### config.mk
export PLATFORM = asap7
export DESIGN_NAME = hash_msg_feeder
export DESIGN_NICKNAME = d
export VERILOG_FILES = /design/src/rtl/hash_feeder_pkg.sv /design/src/rtl/hash_feeder_gap_timer.sv /design/src/rtl/hash_msg_feeder.sv
export SDC_FILE = /design/constraint.sdc
export NUM_CORES = 1
export LEC_CHECK = 0
export BUFFER_PORTS_ARGS = -buffer_cell BUFx2_ASAP7_75t_R
export CELL_PAD_IN_SITES_DETAIL_PLACEMENT = 0
export CELL_PAD_IN_SITES_GLOBAL_PLACEMENT = 1
export CORE_ASPECT_RATIO = 1.1
export CORE_MARGIN = 2.5
export CORE_UTILIZATION = 41
export CORNER = TC
export CTS_BUF_LIST = BUFx16f_ASAP7_75t_R
export DETAILED_ROUTE_END_ITERATION = 12
export PLACE_DENSITY_LB_ADDON = 0.12
export RECOVER_POWER = 50
export REMOVE_ABC_BUFFERS = 1
export SYNTH_ARGS = -nofsm -noshare
export SYNTH_HDL_FRONTEND = slang
export SYNTH_SLANG_ARGS = --single-unit
### constraint.sdc
# times in ps, capacitances in fF
create_clock -name clk -period 500 [get_ports clk]
set_input_delay 0 -clock clk [delete_from_list [all_inputs] [get_ports clk]]
set_output_delay 0 -clock clk [all_outputs]
set_load 2 [all_outputs]
### src/rtl/hash_feeder_pkg.sv
// Shared types and defaults for the hash core message feeder.
// Latency: n/a (types, constants and one elaboration-time helper only).
// Backpressure: n/a.
package hash_feeder_pkg;

    localparam int LEN_W_DEF          = 64;
    localparam int DIGEST_W           = 32;
    localparam int BYTE_GAP_DEF       = 6;
    localparam int TIMEOUT_CYCLES_DEF = 256;

    // One message walks IDLE -> LOAD -> DRIVE -> GAP -> (LOAD | WAIT) -> OUT -> IDLE
    typedef enum logic [2:0] {
        ST_IDLE  = 3'd0,
        ST_LOAD  = 3'd1,
        ST_DRIVE = 3'd2,
        ST_GAP   = 3'd3,
        ST_WAIT  = 3'd4,
        ST_OUT   = 3'd5
    } feeder_state_t;

    // Bits needed by the shared down-counter to hold max(gap, timeout) - 1.
    function automatic int timer_width(input int gap, input int timeout);
        int top_val;
        top_val = (gap > timeout) ? gap : timeout;
        return (top_val <= 2) ? 1 : $clog2(top_val);
    endfunction

endpackage

### src/rtl/hash_feeder_gap_timer.sv
// Loadable down-counter with zero / one flags, shared by byte pacing and the completion watchdog.
// Latency: load takes effect on the next edge; flags are combinational from the count.
// Backpressure: none; decrements only while dec is high and stops at zero.
module hash_feeder_gap_timer #(
    parameter int W = 3
) (
    input  logic         clk,
    input  logic         rst,
    input  logic         load,
    input  logic [W-1:0] load_val,
    input  logic         dec,
    output logic         zero,
    output logic         one
);

    logic [W-1:0] cnt;

    // Load has priority over counting; the count saturates at zero.
    always_ff @(posedge clk or posedge rst) begin
        if (rst) begin
            cnt <= '0;
        end else if (load) begin
            cnt <= load_val;
        end else if (dec && (cnt != '0)) begin
            cnt <= cnt - W'(1);
        end
    end

    assign zero = (cnt == '0);
    assign one  = (cnt == W'(1));

endmodule

### src/rtl/hash_msg_feeder.sv
// Feeds a length-prefixed host byte stream into the hash core and returns the 32-bit digest.
// Latency: accepted byte strobes the core 1 cycle later; strobes spaced max(BYTE_GAP, 3) cycles.
// Backpressure: in_ready_o only in LOAD; digest held until digest_ready_i. Optional watchdog: HASH_FEEDER_TIMEOUT_EN.
module hash_msg_feeder
    import hash_feeder_pkg::*;
#(
    parameter int BYTE_GAP = BYTE_GAP_DEF,
    parameter int LEN_W    = LEN_W_DEF
`ifdef HASH_FEEDER_TIMEOUT_EN
    ,
    parameter int TIMEOUT_CYCLES = TIMEOUT_CYCLES_DEF
`endif
) (
    input  logic                clk,
    input  logic                rst,
    // host command
    input  logic                start_i,
    input  logic [LEN_W-1:0]    len_i,
    output logic                busy_o,
    // host byte stream
    input  logic [7:0]          in_byte_i,
    input  logic                in_valid_i,
    output logic                in_ready_o,
    // host digest return
    output logic [DIGEST_W-1:0] digest_o,
    output logic                digest_valid_o,
    input  logic                digest_ready_i,
    output logic                err_o,
    // hash core side
    output logic [7:0]          hs_message_o,
    output logic                hs_m_valid_o,
    output logic [LEN_W-1:0]    hs_counter_o,
    input  logic                hs_hash_ready_i,
    input  logic [DIGEST_W-1:0] hs_digest_i
);

`ifdef HASH_FEEDER_TIMEOUT_EN
    localparam int TW = timer_width(BYTE_GAP, TIMEOUT_CYCLES);
`else
    localparam int TW = timer_width(BYTE_GAP, 1);
`endif

    feeder_state_t  state;
    logic [LEN_W-1:0] remaining;
    logic           rdy_q;
    logic           done_pend;
    logic           xfer;
    logic           rise;
    logic           tmr_load;
    logic [TW-1:0]  tmr_val;
    logic           tmr_dec;
    logic           tmr_zero;
    logic           tmr_one;
    logic           gap_done;

    assign xfer = in_valid_i & in_ready_o;
    // Completion is the 0->1 edge only: a level left high by the previous message means nothing.
    assign rise = hs_hash_ready_i & ~rdy_q;
    // The timer is loaded as the byte is accepted, so it already counts during DRIVE; leaving GAP
    // at one lets the LOAD + DRIVE cycles land the next strobe exactly BYTE_GAP after this one.
    assign gap_done = tmr_zero | tmr_one;

    // Timer control: byte pacing, plus the completion watchdog when it is built in.
    always_comb begin
        tmr_load = xfer;
        tmr_val  = TW'(BYTE_GAP - 1);
        tmr_dec  = (state == ST_DRIVE) || (state == ST_GAP);
`ifdef HASH_FEEDER_TIMEOUT_EN
        if ((state == ST_GAP) && gap_done && (remaining == '0)) begin
            tmr_load = 1'b1;
            tmr_val  = TW'(TIMEOUT_CYCLES - 1);
        end
        if (state == ST_WAIT) begin
            tmr_dec = 1'b1;
        end
`endif
    end

    hash_feeder_gap_timer #(
        .W (TW)
    ) u_timer (
        .clk      (clk),
        .rst      (rst),
        .load     (tmr_load),
        .load_val (tmr_val),
        .dec      (tmr_dec),
        .zero     (tmr_zero),
        .one      (tmr_one)
    );

    // Previous-cycle copy of the core completion flag for edge detection.
    always_ff @(posedge clk or posedge rst) begin
        if (rst) begin
            rdy_q <= 1'b0;
        end else begin
            rdy_q <= hs_hash_ready_i;
        end
    end

    // Message sequencer with all host and core outputs registered.
    always_ff @(posedge clk or posedge rst) begin
        if (rst) begin
            state          <= ST_IDLE;
            remaining      <= '0;
            done_pend      <= 1'b0;
            busy_o         <= 1'b0;
            in_ready_o     <= 1'b0;
            digest_o       <= '0;
            digest_valid_o <= 1'b0;
            err_o          <= 1'b0;
            hs_message_o   <= '0;
            hs_m_valid_o   <= 1'b0;
            hs_counter_o   <= '0;
        end else begin
            err_o <= 1'b0;
            case (state)
                ST_IDLE: begin
                    if (start_i) begin
                        if (len_i != '0) begin
                            hs_counter_o <= len_i;
                            remaining    <= len_i;
                            busy_o       <= 1'b1;
                            in_ready_o   <= 1'b1;
                            done_pend    <= 1'b0;
                            state        <= ST_LOAD;
                        end else begin
                            // The core cannot hash an empty message.
                            err_o <= 1'b1;
                        end
                    end
                end
                ST_LOAD: begin
                    if (xfer) begin
                        hs_message_o <= in_byte_i;
                        hs_m_valid_o <= 1'b1;
                        in_ready_o   <= 1'b0;
                        state        <= ST_DRIVE;
                    end
                end
                ST_DRIVE: begin
                    hs_m_valid_o <= 1'b0;
                    if (remaining != '0) begin
                        remaining <= remaining - LEN_W'(1);
                    end
                    state <= ST_GAP;
                end
                ST_GAP: begin
                    // A fast core may finish the last byte before WAIT; remember it.
                    if ((remaining == '0) && rise) begin
                        digest_o  <= hs_digest_i;
                        done_pend <= 1'b1;
                    end
                    if (gap_done) begin
                        if (remaining != '0) begin
                            in_ready_o <= 1'b1;
                            state      <= ST_LOAD;
                        end else begin
                            state <= ST_WAIT;
                        end
                    end
                end
                ST_WAIT: begin
                    if (rise || done_pend) begin
                        if (rise) begin
                            digest_o <= hs_digest_i;
                        end
                        digest_valid_o <= 1'b1;
                        done_pend      <= 1'b0;
                        state          <= ST_OUT;
                    end
`ifdef HASH_FEEDER_TIMEOUT_EN
                    else if (tmr_zero) begin
                        err_o        <= 1'b1;
                        busy_o       <= 1'b0;
                        hs_counter_o <= '0;
                        state        <= ST_IDLE;
                    end
`endif
                end
                ST_OUT: begin
                    // valid is registered, so a ready seen as it rises is honoured a cycle later
                    if (digest_ready_i) begin
                        digest_valid_o <= 1'b0;
                        busy_o         <= 1'b0;
                        hs_counter_o   <= '0;
                        state          <= ST_IDLE;
                    end
                end
                default: begin
                    state <= ST_IDLE;
                end
            endcase
        end
    end

endmodule

==> results of run 1 <==
[layer usage]
layer,vias up,part of all wire [%]
M6,0,0
M3,914,49
M1,4884,-
M2,7448,36
M4,173,10
M5,4,4.1
M7,-,0
[tightest hold or removal path, cell delays in order]
cell,delay (ps)
BUFx2,16
BUFx2,18
BUFx2,19
AO32x1,22
[sequential cells by signal, indices dropped and copies added, names as in the netlist, 3 cells and up]
signal and cells:
hs_counter_o 64, remaining 64, digest_o 32, hs_message_o 8, state 3, u_timer.cnt 3
[cell type report]
type                       instances  area, um^2
tie                              181        7.92
clock inverter                    15        1.15
inverter                         140        6.17
fill                            1985         147
clock buffer                      17        5.45
tap                              144        4.20
sequential                       181        68.6
timing repair buffer             579        42.9
multi-input combinational        599        63.2
[synth_stat cells, types with 11 or more instances]
master / n / share of area [%]
AOI21x1: 52 / 4.2
OA211x2: 29 / 2.3
INVx1: 140 / 4.3
OA21x2: 54 / 3.8
AND3x1: 67 / 4.1
OR4x1: 13 / 0.92
NAND2x1: 11 / 0.67
AO21x1: 91 / 5.5
OAI22x1: 35 / 3.5
AO32x1: 74 / 6.0
BUFx2: 59 / 3.0
AOI22x1: 11 / 1.1
AND5x1: 17 / 1.4
DFFASRHQNx1: 181 / 48
AND2x2: 45 / 2.7
AND4x1: 49 / 3.5
[kinds of logic (layout without fill, tap and decap cells)]
group	count (synthesis)	after routing	share of synthesized area (%)
AO/OA/AOI/OAI	366	366	28.5
AND/OR/NAND/NOR	233	233	15.5
buffers and inverters	212	751	8.39
flip-flops	181	181	47.7
other	1	181	0.0304
[metrics by stage]
stage	worst slack, ps	utilization, %	hold slack (ps)
6_report	20.1	57.6	3.04
4_1_cts	30.9	57.0	-36.6
2_1_floorplan	-133	-	-10.4
3_5_place_dp	30.9	48.6	9.50
5_1_grt	5.76	57.6	1.17
3_3_place_gp	41.8	48.6	9.43
[report_power, final]
group	leakage, nW	total, mW	switching, mW	internal (mW)
Sequential	31.6	0.881	0.153	0.728
Clock	9.95	0.432	0.188	0.244
Combinational	96.5	1.34	0.685	0.659
Total	138	2.66	1.03	1.63
[repair_timing]
action                    CTS  global route
hold endpoints to repair  263            65
setup buffers               0             0
hold buffers              306            32
[how the worst max path moves through the flow]
| stage | cells after the start | startpoint | end | slack (ps) |
|---|---|---|---|---|
| 3_3_place_gp | 7 | remaining[1]$_DFFE_PP0P_ | remaining[0]$_DFFE_PP0P_ | 42 |
| 3_5_place_dp | 7 | remaining[1]$_DFFE_PP0P_ | remaining[0]$_DFFE_PP0P_ | 31 |
| 2_1_floorplan | 5 | state[1]$_DFFE_PP0P_ | remaining[35]$_DFFE_PP0P_ | -133 |
| 6_report | 7 | remaining[1]$_DFFE_PP0P_ | remaining[0]$_DFFE_PP0P_ | 20 |
| 5_1_grt | 7 | remaining[1]$_DFFE_PP0P_ | remaining[0]$_DFFE_PP0P_ | 6 |
| 4_1_cts | 7 | remaining[1]$_DFFE_PP0P_ | remaining[0]$_DFFE_PP0P_ | 31 |
==> summary.txt, run 1 <==
STA
  – Pins Over Slew Limit: 14
  – Max frequency: 2080 MHz
  – Period utilisation layout: 96.0%
  – Setup Skew: 6.86 ps
  – Sum Neg Setup Slack: 0 ps
  – Tightest Pin Transition: 322 ps
  – Final setup vio count: 0
  – Min Tclk post-route: 480 ps
  – Slew margin rel.: -0.712%
  – Final hold viol count: 0
  – RSZ-0062 raised after global routing: no

Worst setup path
  – Critical Path End Type: flip-flop
  – Highest-delay cell along the critical path: NAND2x2
  – RR Startpoint: remaining[1]$_DFFE_PP0P_
  – CP Data Required Time: 555 ps
  – CP Buf/Inv Count: 1
  – Critical path's largest stage delay: 78 ps
  – Most Frequent Cell on Critical Path: AND5x1
  – CP top delay family: simple AND/OR/NAND/NOR gates
  – Depth of the most critical reg-to-reg path: 7
  – Crit path DAT: 535 ps
  – Startpoint Class: flip-flop
  – Reg2reg setup slack: 20 ps
  – Reg2reg end: remaining[0]$_DFFE_PP0P_
  – Ordered list of cells on the worst path: AND5x1 -> AND3x1 -> AND5x1 -> NAND3x1 -> NAND2x2 -> BUFx6f -> AOI211x1
  – CP max FO: 22
  – Setup CP Type: reg2reg

Drt
  – Vias per cell: 7.23
  – WL M3: 2.27 mm
  – DRT M2 WL: 1.66 mm
  – Post-DRT Antenna Nets: 0
  – DR WL M4: 479 um
  – Drt first pass iters: 4
  – Final wirelength: 4.60 mm
  – Iter 0 DRT Violations: 301
  – Vias: 13423
  – DRC: 0
  – Wire length per cell: 2.48 um

Logic synthesis
  – Top_reg_cell synth: DFFASRHQNx1
  – Post-Syn Instances: 993
  – Post-synth ARST share: 100%
  – Yosys reg bits: 181
  – Synth cell types: 36
  – Synth Area per Inst: 0.145 um^2
  – Sequential element share of the synthesized area: 47.7%
  – Synth warn: 1
  – Post-Syn Area: 144 um^2

GRT
  – Gr busiest metal: M2
  – M4 Usage GRT: 3.19%
  – Vias in the first global route: 12097
  – First-pass GRT wire length: 6.96 mm
  – M3 Resource Use GR: 19.5%
  – Tot GR Track Use: 9.59%
  – M2 global-route usage: 21.1%
  – Largest net degree at the start of global routing: 90
  – GRT overflow: 0

Clock network
  – CTS tree: done
  – Clock sinks: 181
  – Post-CTS resize count: 0
  – Clk buf depth: 2
  – Clk root buf: BUFx16f
  – Clock Latency Late Sink: 62 ps
  – Clk slew on worst S/H paths: 13 ps
  – CTS H-Tree Depth: 4
  – Total CTS buffers: 17

Cells and area
  – Nets: 1809
  – Share of cells above drive strength 1: 44.1%
  – Cell area after layout: 200 um^2
  – Area delta synth->final: 38.6%
  – Antenna diodes: 0
  – Commonest non-fill, non-tap cell in the layout: BUFx2
  – Final Non-Filler Cells: 1856
  – Most frequent cells in the layout: 557 x BUFx2, 181 x DFFASRHQNx1, 181 x TIEHIx1

Floorplanning
  – Die height: 24.7 um
  – Die width: 22.9 um
  – Ports: 219
  – Row count: 72
  – Starting Density: 41.6%
  – Die area: 564 um^2
  – Area of the core: 346 um^2

Power
  – Worst vdd ir: 0.00484 V
  – PD cells: 13300 nW/um^2
  – Lkg Pwr: 138 nW
  – Total power: 2.66 mW

Placed design
  – DP HPWL: 3.08 mm
  – Final estimated routing congestion in global placement: 0.575
  – Placed Area: 169 um^2
  – PortBufs: 218
  – Placed cell count: 1486

Run status
  – Status: complete, but fails checks
  – Violated checks: max-slew violations

Min path
  – Hold EP: hs_counter_o[61]$_DFFE_PP0P_
  – WHS Path Cells: 4
  – Min-Delay Startpoint: len_i[61]
  – Worst hold path class: in2reg

Run
  – Max Cap Viol: 0
Power figures use the tool's default switching activity.
==> inputs of run 2 (changes only) <==
--- a/config.mk
+++ b/config.mk
@@ -9,5 +9,5 @@
 export CELL_PAD_IN_SITES_DETAIL_PLACEMENT = 0
 export CELL_PAD_IN_SITES_GLOBAL_PLACEMENT = 1
-export CORE_ASPECT_RATIO = 1.1
+export CORE_ASPECT_RATIO = 1.5
 export CORE_MARGIN = 2.5
 export CORE_UTILIZATION = 41
==> constraint.sdc (replaced) <==
# times in ps, capacitances in fF
create_clock -name clk -period 500 [get_ports clk]
set_input_delay 50 -clock clk [delete_from_list [all_inputs] [get_ports clk]]
set_output_delay 50 -clock clk [all_outputs]
set_load 2 [all_outputs]
==> summary.txt, run 2 (synthesis results as in run 1) <==
Cells and area
  – Nets: 1469
  – Biggest regs: hs_counter_o: 64 flops, remaining: 64 flops, digest_o: 32 flops
  – Commonest non-fill, non-tap cell in the layout: BUFx2
  – Share of cells above drive strength 1: 30.3%
  – Area delta synth->final: 21.7%
  – FILL cells: 1929
  – Final Non-Filler Cells: 1539
  – Cell area after layout: 175 um^2
  – Antenna diodes: 0
  – Most frequent cells in the layout: 223 x BUFx2, 181 x DFFASRHQNx1, 181 x TIEHIx1

Floorplanning
  – Starting Density: 41.7%
  – Die area: 567 um^2
  – Die width: 20.3 um
  – Ports: 219
  – Area of the core: 345 um^2
  – Die height: 28.0 um
  – Row count: 84

Drt
  – Iter 0 DRT Violations: 331
  – Drt first pass iters: 3
  – Vias: 11888
  – Wire length per cell: 2.71 um
  – DRT M2 WL: 1.57 mm
  – WL M3: 2.00 mm
  – DR WL M4: 407 um
  – DRC: 0
  – Final wirelength: 4.17 mm
  – Vias per cell: 7.72
  – Post-DRT Antenna Nets: 0

Power
  – Internal power: 1.52 mW
  – Comb power frac: 47.1%
  – Worst vdd ir: 0.00447 V
  – Clk network pwr share: 17.2%
  – Switching Fraction: 39.1%
  – PD cells: 14200 nW/um^2
  – Total power: 2.49 mW
  – Psw: 973 uW
  – Lkg Pwr: 114 nW
  – Part of the power in registers: 35.7%

Clock network
  – Clock Latency Late Sink: 65 ps
  – CTS tree: done
  – Buffer count from post-CTS setup fixing: 0
  – Clock sinks: 181
  – Post-CTS resize count: 0
  – Hold_buf cts: 1
  – Clk slew on worst S/H paths: 13 ps
  – Clk root buf: BUFx16f
  – Clk buf depth: 2
  – Total CTS buffers: 17
  – CTS H-Tree Depth: 4

GRT
  – First-pass GRT wire length: 6.26 mm
  – Tot GR Track Use: 8.66%
  – Largest net degree at the start of global routing: 127
  – GRT overflow: 0
  – Vias in the first global route: 10546

STA
  – RSZ-0062 raised after global routing: no
  – Pins Over Slew Limit: 0
  – Min Tclk post-route: 446 ps
  – WHS: 9.05 ps
  – Setup WS post-layout: 54.3 ps
  – Max frequency: 2240 MHz
  – Setup Skew: 9.62 ps
  – Slew margin rel.: 3.07%
  – Tightest Pin Transition: 310 ps
  – Period utilisation layout: 89.1%
  – Final hold viol count: 0
  – Final setup vio count: 0

Placed design
  – Placed Area: 169 um^2
  – Worst slack, placed: 59.9 ps
  – Placed cell count: 1507
  – Final estimated routing congestion in global placement: 0.549
  – PortBufs: 218
  – DP HPWL: 3.01 mm

Worst setup path
  – Reg2reg setup slack: 54 ps
  – Critical path's largest stage delay: 80 ps
  – CP Data Required Time: 535 ps
  – Crit. Startpoint: remaining[0]$_DFFE_PP0P_
  – Highest-delay cell along the critical path: DFFASRHQNx1
  – CP top delay family: simple AND/OR/NAND/NOR gates
  – Ordered list of cells on the worst path: AND5x1 -> AND3x1 -> AND5x1 -> NAND3x1 -> BUFx3 -> OA211x2 -> OAI22x1
  – Crit path DAT: 481 ps
  – Depth of the most critical reg-to-reg path: 7
  – CP Depth: 7
  – Most Frequent Cell on Critical Path: AND5x1
  – Startpoint Class: flip-flop
  – Critical Path End Type: flip-flop
  – Setup CP Type: reg2reg
  – Critical path capture point: remaining[52]$_DFFE_PP0P_
  – Reg2reg end: remaining[52]$_DFFE_PP0P_
  – RR Startpoint: remaining[0]$_DFFE_PP0P_
  – CP max FO: 31
  – CP Buf/Inv Count: 1

Run
  – Max Cap Viol: 0

Min path
  – Worst hold path class: in2reg

Run status
  – Status: completed
run 2: worst min-delay path by stage:
stage,startpoint,end,slack (ps),cells past startpoint
floorplan,hs_hash_ready_i,rdy_q$_DFF_PP0_,40,0
global placement,remaining[58]$_DFFE_PP0P_,remaining[58]$_DFFE_PP0P_,57,1
detailed placement,remaining[58]$_DFFE_PP0P_,remaining[58]$_DFFE_PP0P_,57,1
CTS,len_i[22],remaining[22]$_DFFE_PP0P_,6,3
global route,hs_digest_i[11],digest_o[11]$_DFFE_PP0P_,6,2
finish,len_i[1],remaining[1]$_DFFE_PP0P_,9,3
run 2: layout make-up:
class | instances | area, um^2 | share of cell area, %
Clock buffer | 17 | 5.45 | 3.11
Inverter | 140 | 6.17 | 3.52
Clock inverter | 14 | 1.11 | 0.632
Multi-Input combinational cell | 599 | 63.2 | 36.1
Timing Repair Buffer | 239 | 17.9 | 10.2
Tie cell | 181 | 7.92 | 4.52
Tap cell | 168 | 4.90 | 2.79
Sequential cell | 181 | 68.6 | 39.1
run 2: power by group through the flow:
stage / registers [mW] / logic [mW] / clock network [mW]
finish: 0.888 / 1.17 / 0.429
global route: 0.901 / 1.24 / 0.448
CTS: 0.887 / 1.18 / 0.434
detailed placement: 0.895 / 1.18 / 0
global placement: 0.894 / 1.17 / 0
floorplan: 0.872 / 0.915 / 0
run 2: metrics by stage:
step	setup TNS (ps)	util, %
after global routing	0	50.8
after detailed placement	0	48.9
after global placement	0	48.9
after CTS	0	50.8
after floorplan	-18887	-
final	0	50.8
run 2: worst min-delay path: stages:
cell and delay (ps):
BUFx2 18, AOI21x1 12, OAI22x1 8
run 2: metal layers:
metal	GRT usage (%)	vias to the layer above	share of wire (%)
M1	-	4203	-
M2	19.2	6868	38
M3	16.9	711	48
M4	3.42	106	9.8
M5	2.94	0	4.4
M6	0	0	0
M7	0	-	0
==> inputs of run 3 (changes only) <==
CORE_ASPECT_RATIO = default   (was 1.5)
GPL_TIMING_DRIVEN = 0   (was default)
==> summary.txt, run 3 (synthesis results as in run 1) <==
Worst setup path
  – Critical path capture point: hs_counter_o[55]$_DFFE_PP0P_
  – Startpoint Class: flip-flop
  – CP max FO: 65
  – Setup CP Type: reg2reg
  – CP top delay family: simple AND/OR/NAND/NOR gates
  – Ordered list of cells on the worst path: INVx1 -> OR5x1 -> OR4x2 -> AND2x4 -> OAI21x1 -> BUFx6f -> BUFx10 -> AO32x1
  – CP Depth: 8
  – CP Buf/Inv Count: 3
  – Highest-delay cell along the critical path: DFFASRHQNx1
  – Reg2reg setup slack: 19 ps
  – Reg2reg end: hs_counter_o[55]$_DFFE_PP0P_
  – Critical Path End Type: flip-flop
  – Depth of the most critical reg-to-reg path: 8
  – Crit. Startpoint: state[0]$_DFFE_PP0P_
  – RR Startpoint: state[0]$_DFFE_PP0P_
  – Critical path's largest stage delay: 91 ps
  – CP Data Required Time: 540 ps
  – Crit path DAT: 520 ps

Clock network
  – CTS tree: done
  – CTS H-Tree Depth: 4
  – Clk root buf: BUFx16f
  – Clk buf depth: 2
  – Clock Latency Late Sink: 64 ps
  – Clk slew on worst S/H paths: 16 ps
  – Clock sinks: 181
  – Total CTS buffers: 17

Drt
  – Vias: 12046
  – Iter 0 DRT Violations: 346
  – DRT M2 WL: 1.59 mm
  – DR WL M4: 508 um
  – Final wirelength: 4.33 mm
  – Post-DRT Antenna Nets: 0
  – Drt first pass iters: 4
  – Vias per cell: 7.93
  – DRC: 0
  – WL M3: 2.02 mm
  – Wire length per cell: 2.85 um

Placed design
  – Final estimated routing congestion in global placement: 0.561
  – DP HPWL: 3.14 mm
  – Placed Area: 170 um^2
  – PortBufs: 218

Floorplanning
  – Die area: 564 um^2
  – Ports: 219
  – Die width: 23.7 um
  – Starting Density: 42.0%
  – Row count: 68
  – Area of the core: 343 um^2
  – Die height: 23.7 um

STA
  – Pins Over Slew Limit: 37
  – Tightest Pin Transition: 347 ps
  – WHS: 9.53 ps
  – Max frequency: 2080 MHz
  – Final setup vio count: 0
  – RSZ-0062 raised after global routing: no
  – Final hold viol count: 0
  – Setup Skew: 8.22 ps
  – Slew margin rel.: -8.58%
  – Period utilisation layout: 96.1%
  – Min Tclk post-route: 481 ps

Min path
  – Worst hold path class: in2reg
  – Min-Delay Startpoint: hs_digest_i[15]

Run status
  – Violated checks: max-slew violations
  – Status: complete, but fails checks

GRT
  – Vias in the first global route: 10403
  – Largest net degree at the start of global routing: 69
  – Tot GR Track Use: 9.04%
  – First-pass GRT wire length: 6.38 mm
  – GRT overflow: 0

Cells and area
  – Area delta synth->final: 23.3%
  – Antenna diodes: 0
  – Share of cells above drive strength 1: 30.9%
  – Cell area after layout: 178 um^2
  – Post-Route Utilization: 51.8%
  – Commonest non-fill, non-tap cell in the layout: BUFx2
  – Most frequent cells in the layout: 223 x BUFx2, 181 x DFFASRHQNx1, 181 x TIEHIx1
  – Nets: 1480
  – Biggest regs: hs_counter_o: 64 flops, remaining: 64 flops, digest_o: 32 flops

Power
  – Clk network pwr share: 16.8%
  – Internal power: 1.55 mW
  – PD cells: 14300 nW/um^2
  – Switching Fraction: 39.0%
  – Comb power frac: 48.4%
  – Worst vdd ir: 0.00462 V
  – Part of the power in registers: 34.8%
  – Psw: 992 uW
  – Lkg Pwr: 120 nW

Run
  – Max Cap Viol: 0
run 3: cell types whose count changed in the layout (fill, tap and decap cells not counted), sizes merged:
cell	delta
BUF	+8
NAND2	+3
CKINVDC	+1
run 3: layout make-up:
cell class / instances / area [um^2]
tie: 181 / 7.92
fill: 1908 / 166
multi-input combinational: 602 / 63.9
sequential: 181 / 68.6
tap: 136 / 3.97
timing repair buffer: 247 / 20.2
clock buffer: 17 / 5.45
inverter: 140 / 6.14
clock inverter: 15 / 1.31
run 3: routing by layer:
metal | global-route usage (%) | vias up | share of wire (%)
M1 | - | 4229 | -
M2 | 20.4 | 6884 | 37
M3 | 17.2 | 787 | 47
M4 | 3.83 | 146 | 12
M5 | 2.99 | 0 | 4.8
M6 | 0 | 0 | 0
M7 | 0 | - | 0
run 3: how the worst min path moves through the flow:
stage | end | slack, ps | cells after the start
6_report | digest_o[15]$_DFFE_PP0P_ | 10 | 2
5_1_grt | digest_o[29]$_DFFE_PP0P_ | 7 | 2
4_1_cts | digest_o[15]$_DFFE_PP0P_ | 6 | 2
3_5_place_dp | remaining[58]$_DFFE_PP0P_ | 57 | 1
3_3_place_gp | remaining[58]$_DFFE_PP0P_ | 57 | 1
2_1_floorplan | rdy_q$_DFF_PP0_ | 40 | 0
run 3: what timing repair did:
action | CTS | global route
gates cloned | 3 | 0
endpoints found under the hold margin | 4 | 0
pin swaps | 2 | 2
endpoints found under the setup margin | 142 | 41
setup buffers | 0 | 7
gates resized for setup | 7 | 1
hold buffers | 2 | 0
run 3: stage by stage:
step	worst slack, ps	instances	TNS [ps]	total power [mW]
global placement	-286	1455	-76251	2.10
finish	19.3	1519	0	2.55
floorplan	-133	1101	-18887	1.79
global route	2.05	1519	0	2.65
CTS	4.19	1512	0	2.55
detailed placement	-176	1475	-11972	2.11
run 3: power groups by stage:
| stage | clock [mW] | sequential [mW] | combinational [mW] |
|---|---|---|---|
| 2_1_floorplan | 0 | 0.872 | 0.915 |
| 3_3_place_gp | 0 | 0.896 | 1.21 |
| 3_5_place_dp | 0 | 0.892 | 1.22 |
| 4_1_cts | 0.435 | 0.885 | 1.23 |
| 5_1_grt | 0.448 | 0.899 | 1.30 |
| 6_report | 0.428 | 0.885 | 1.23 |
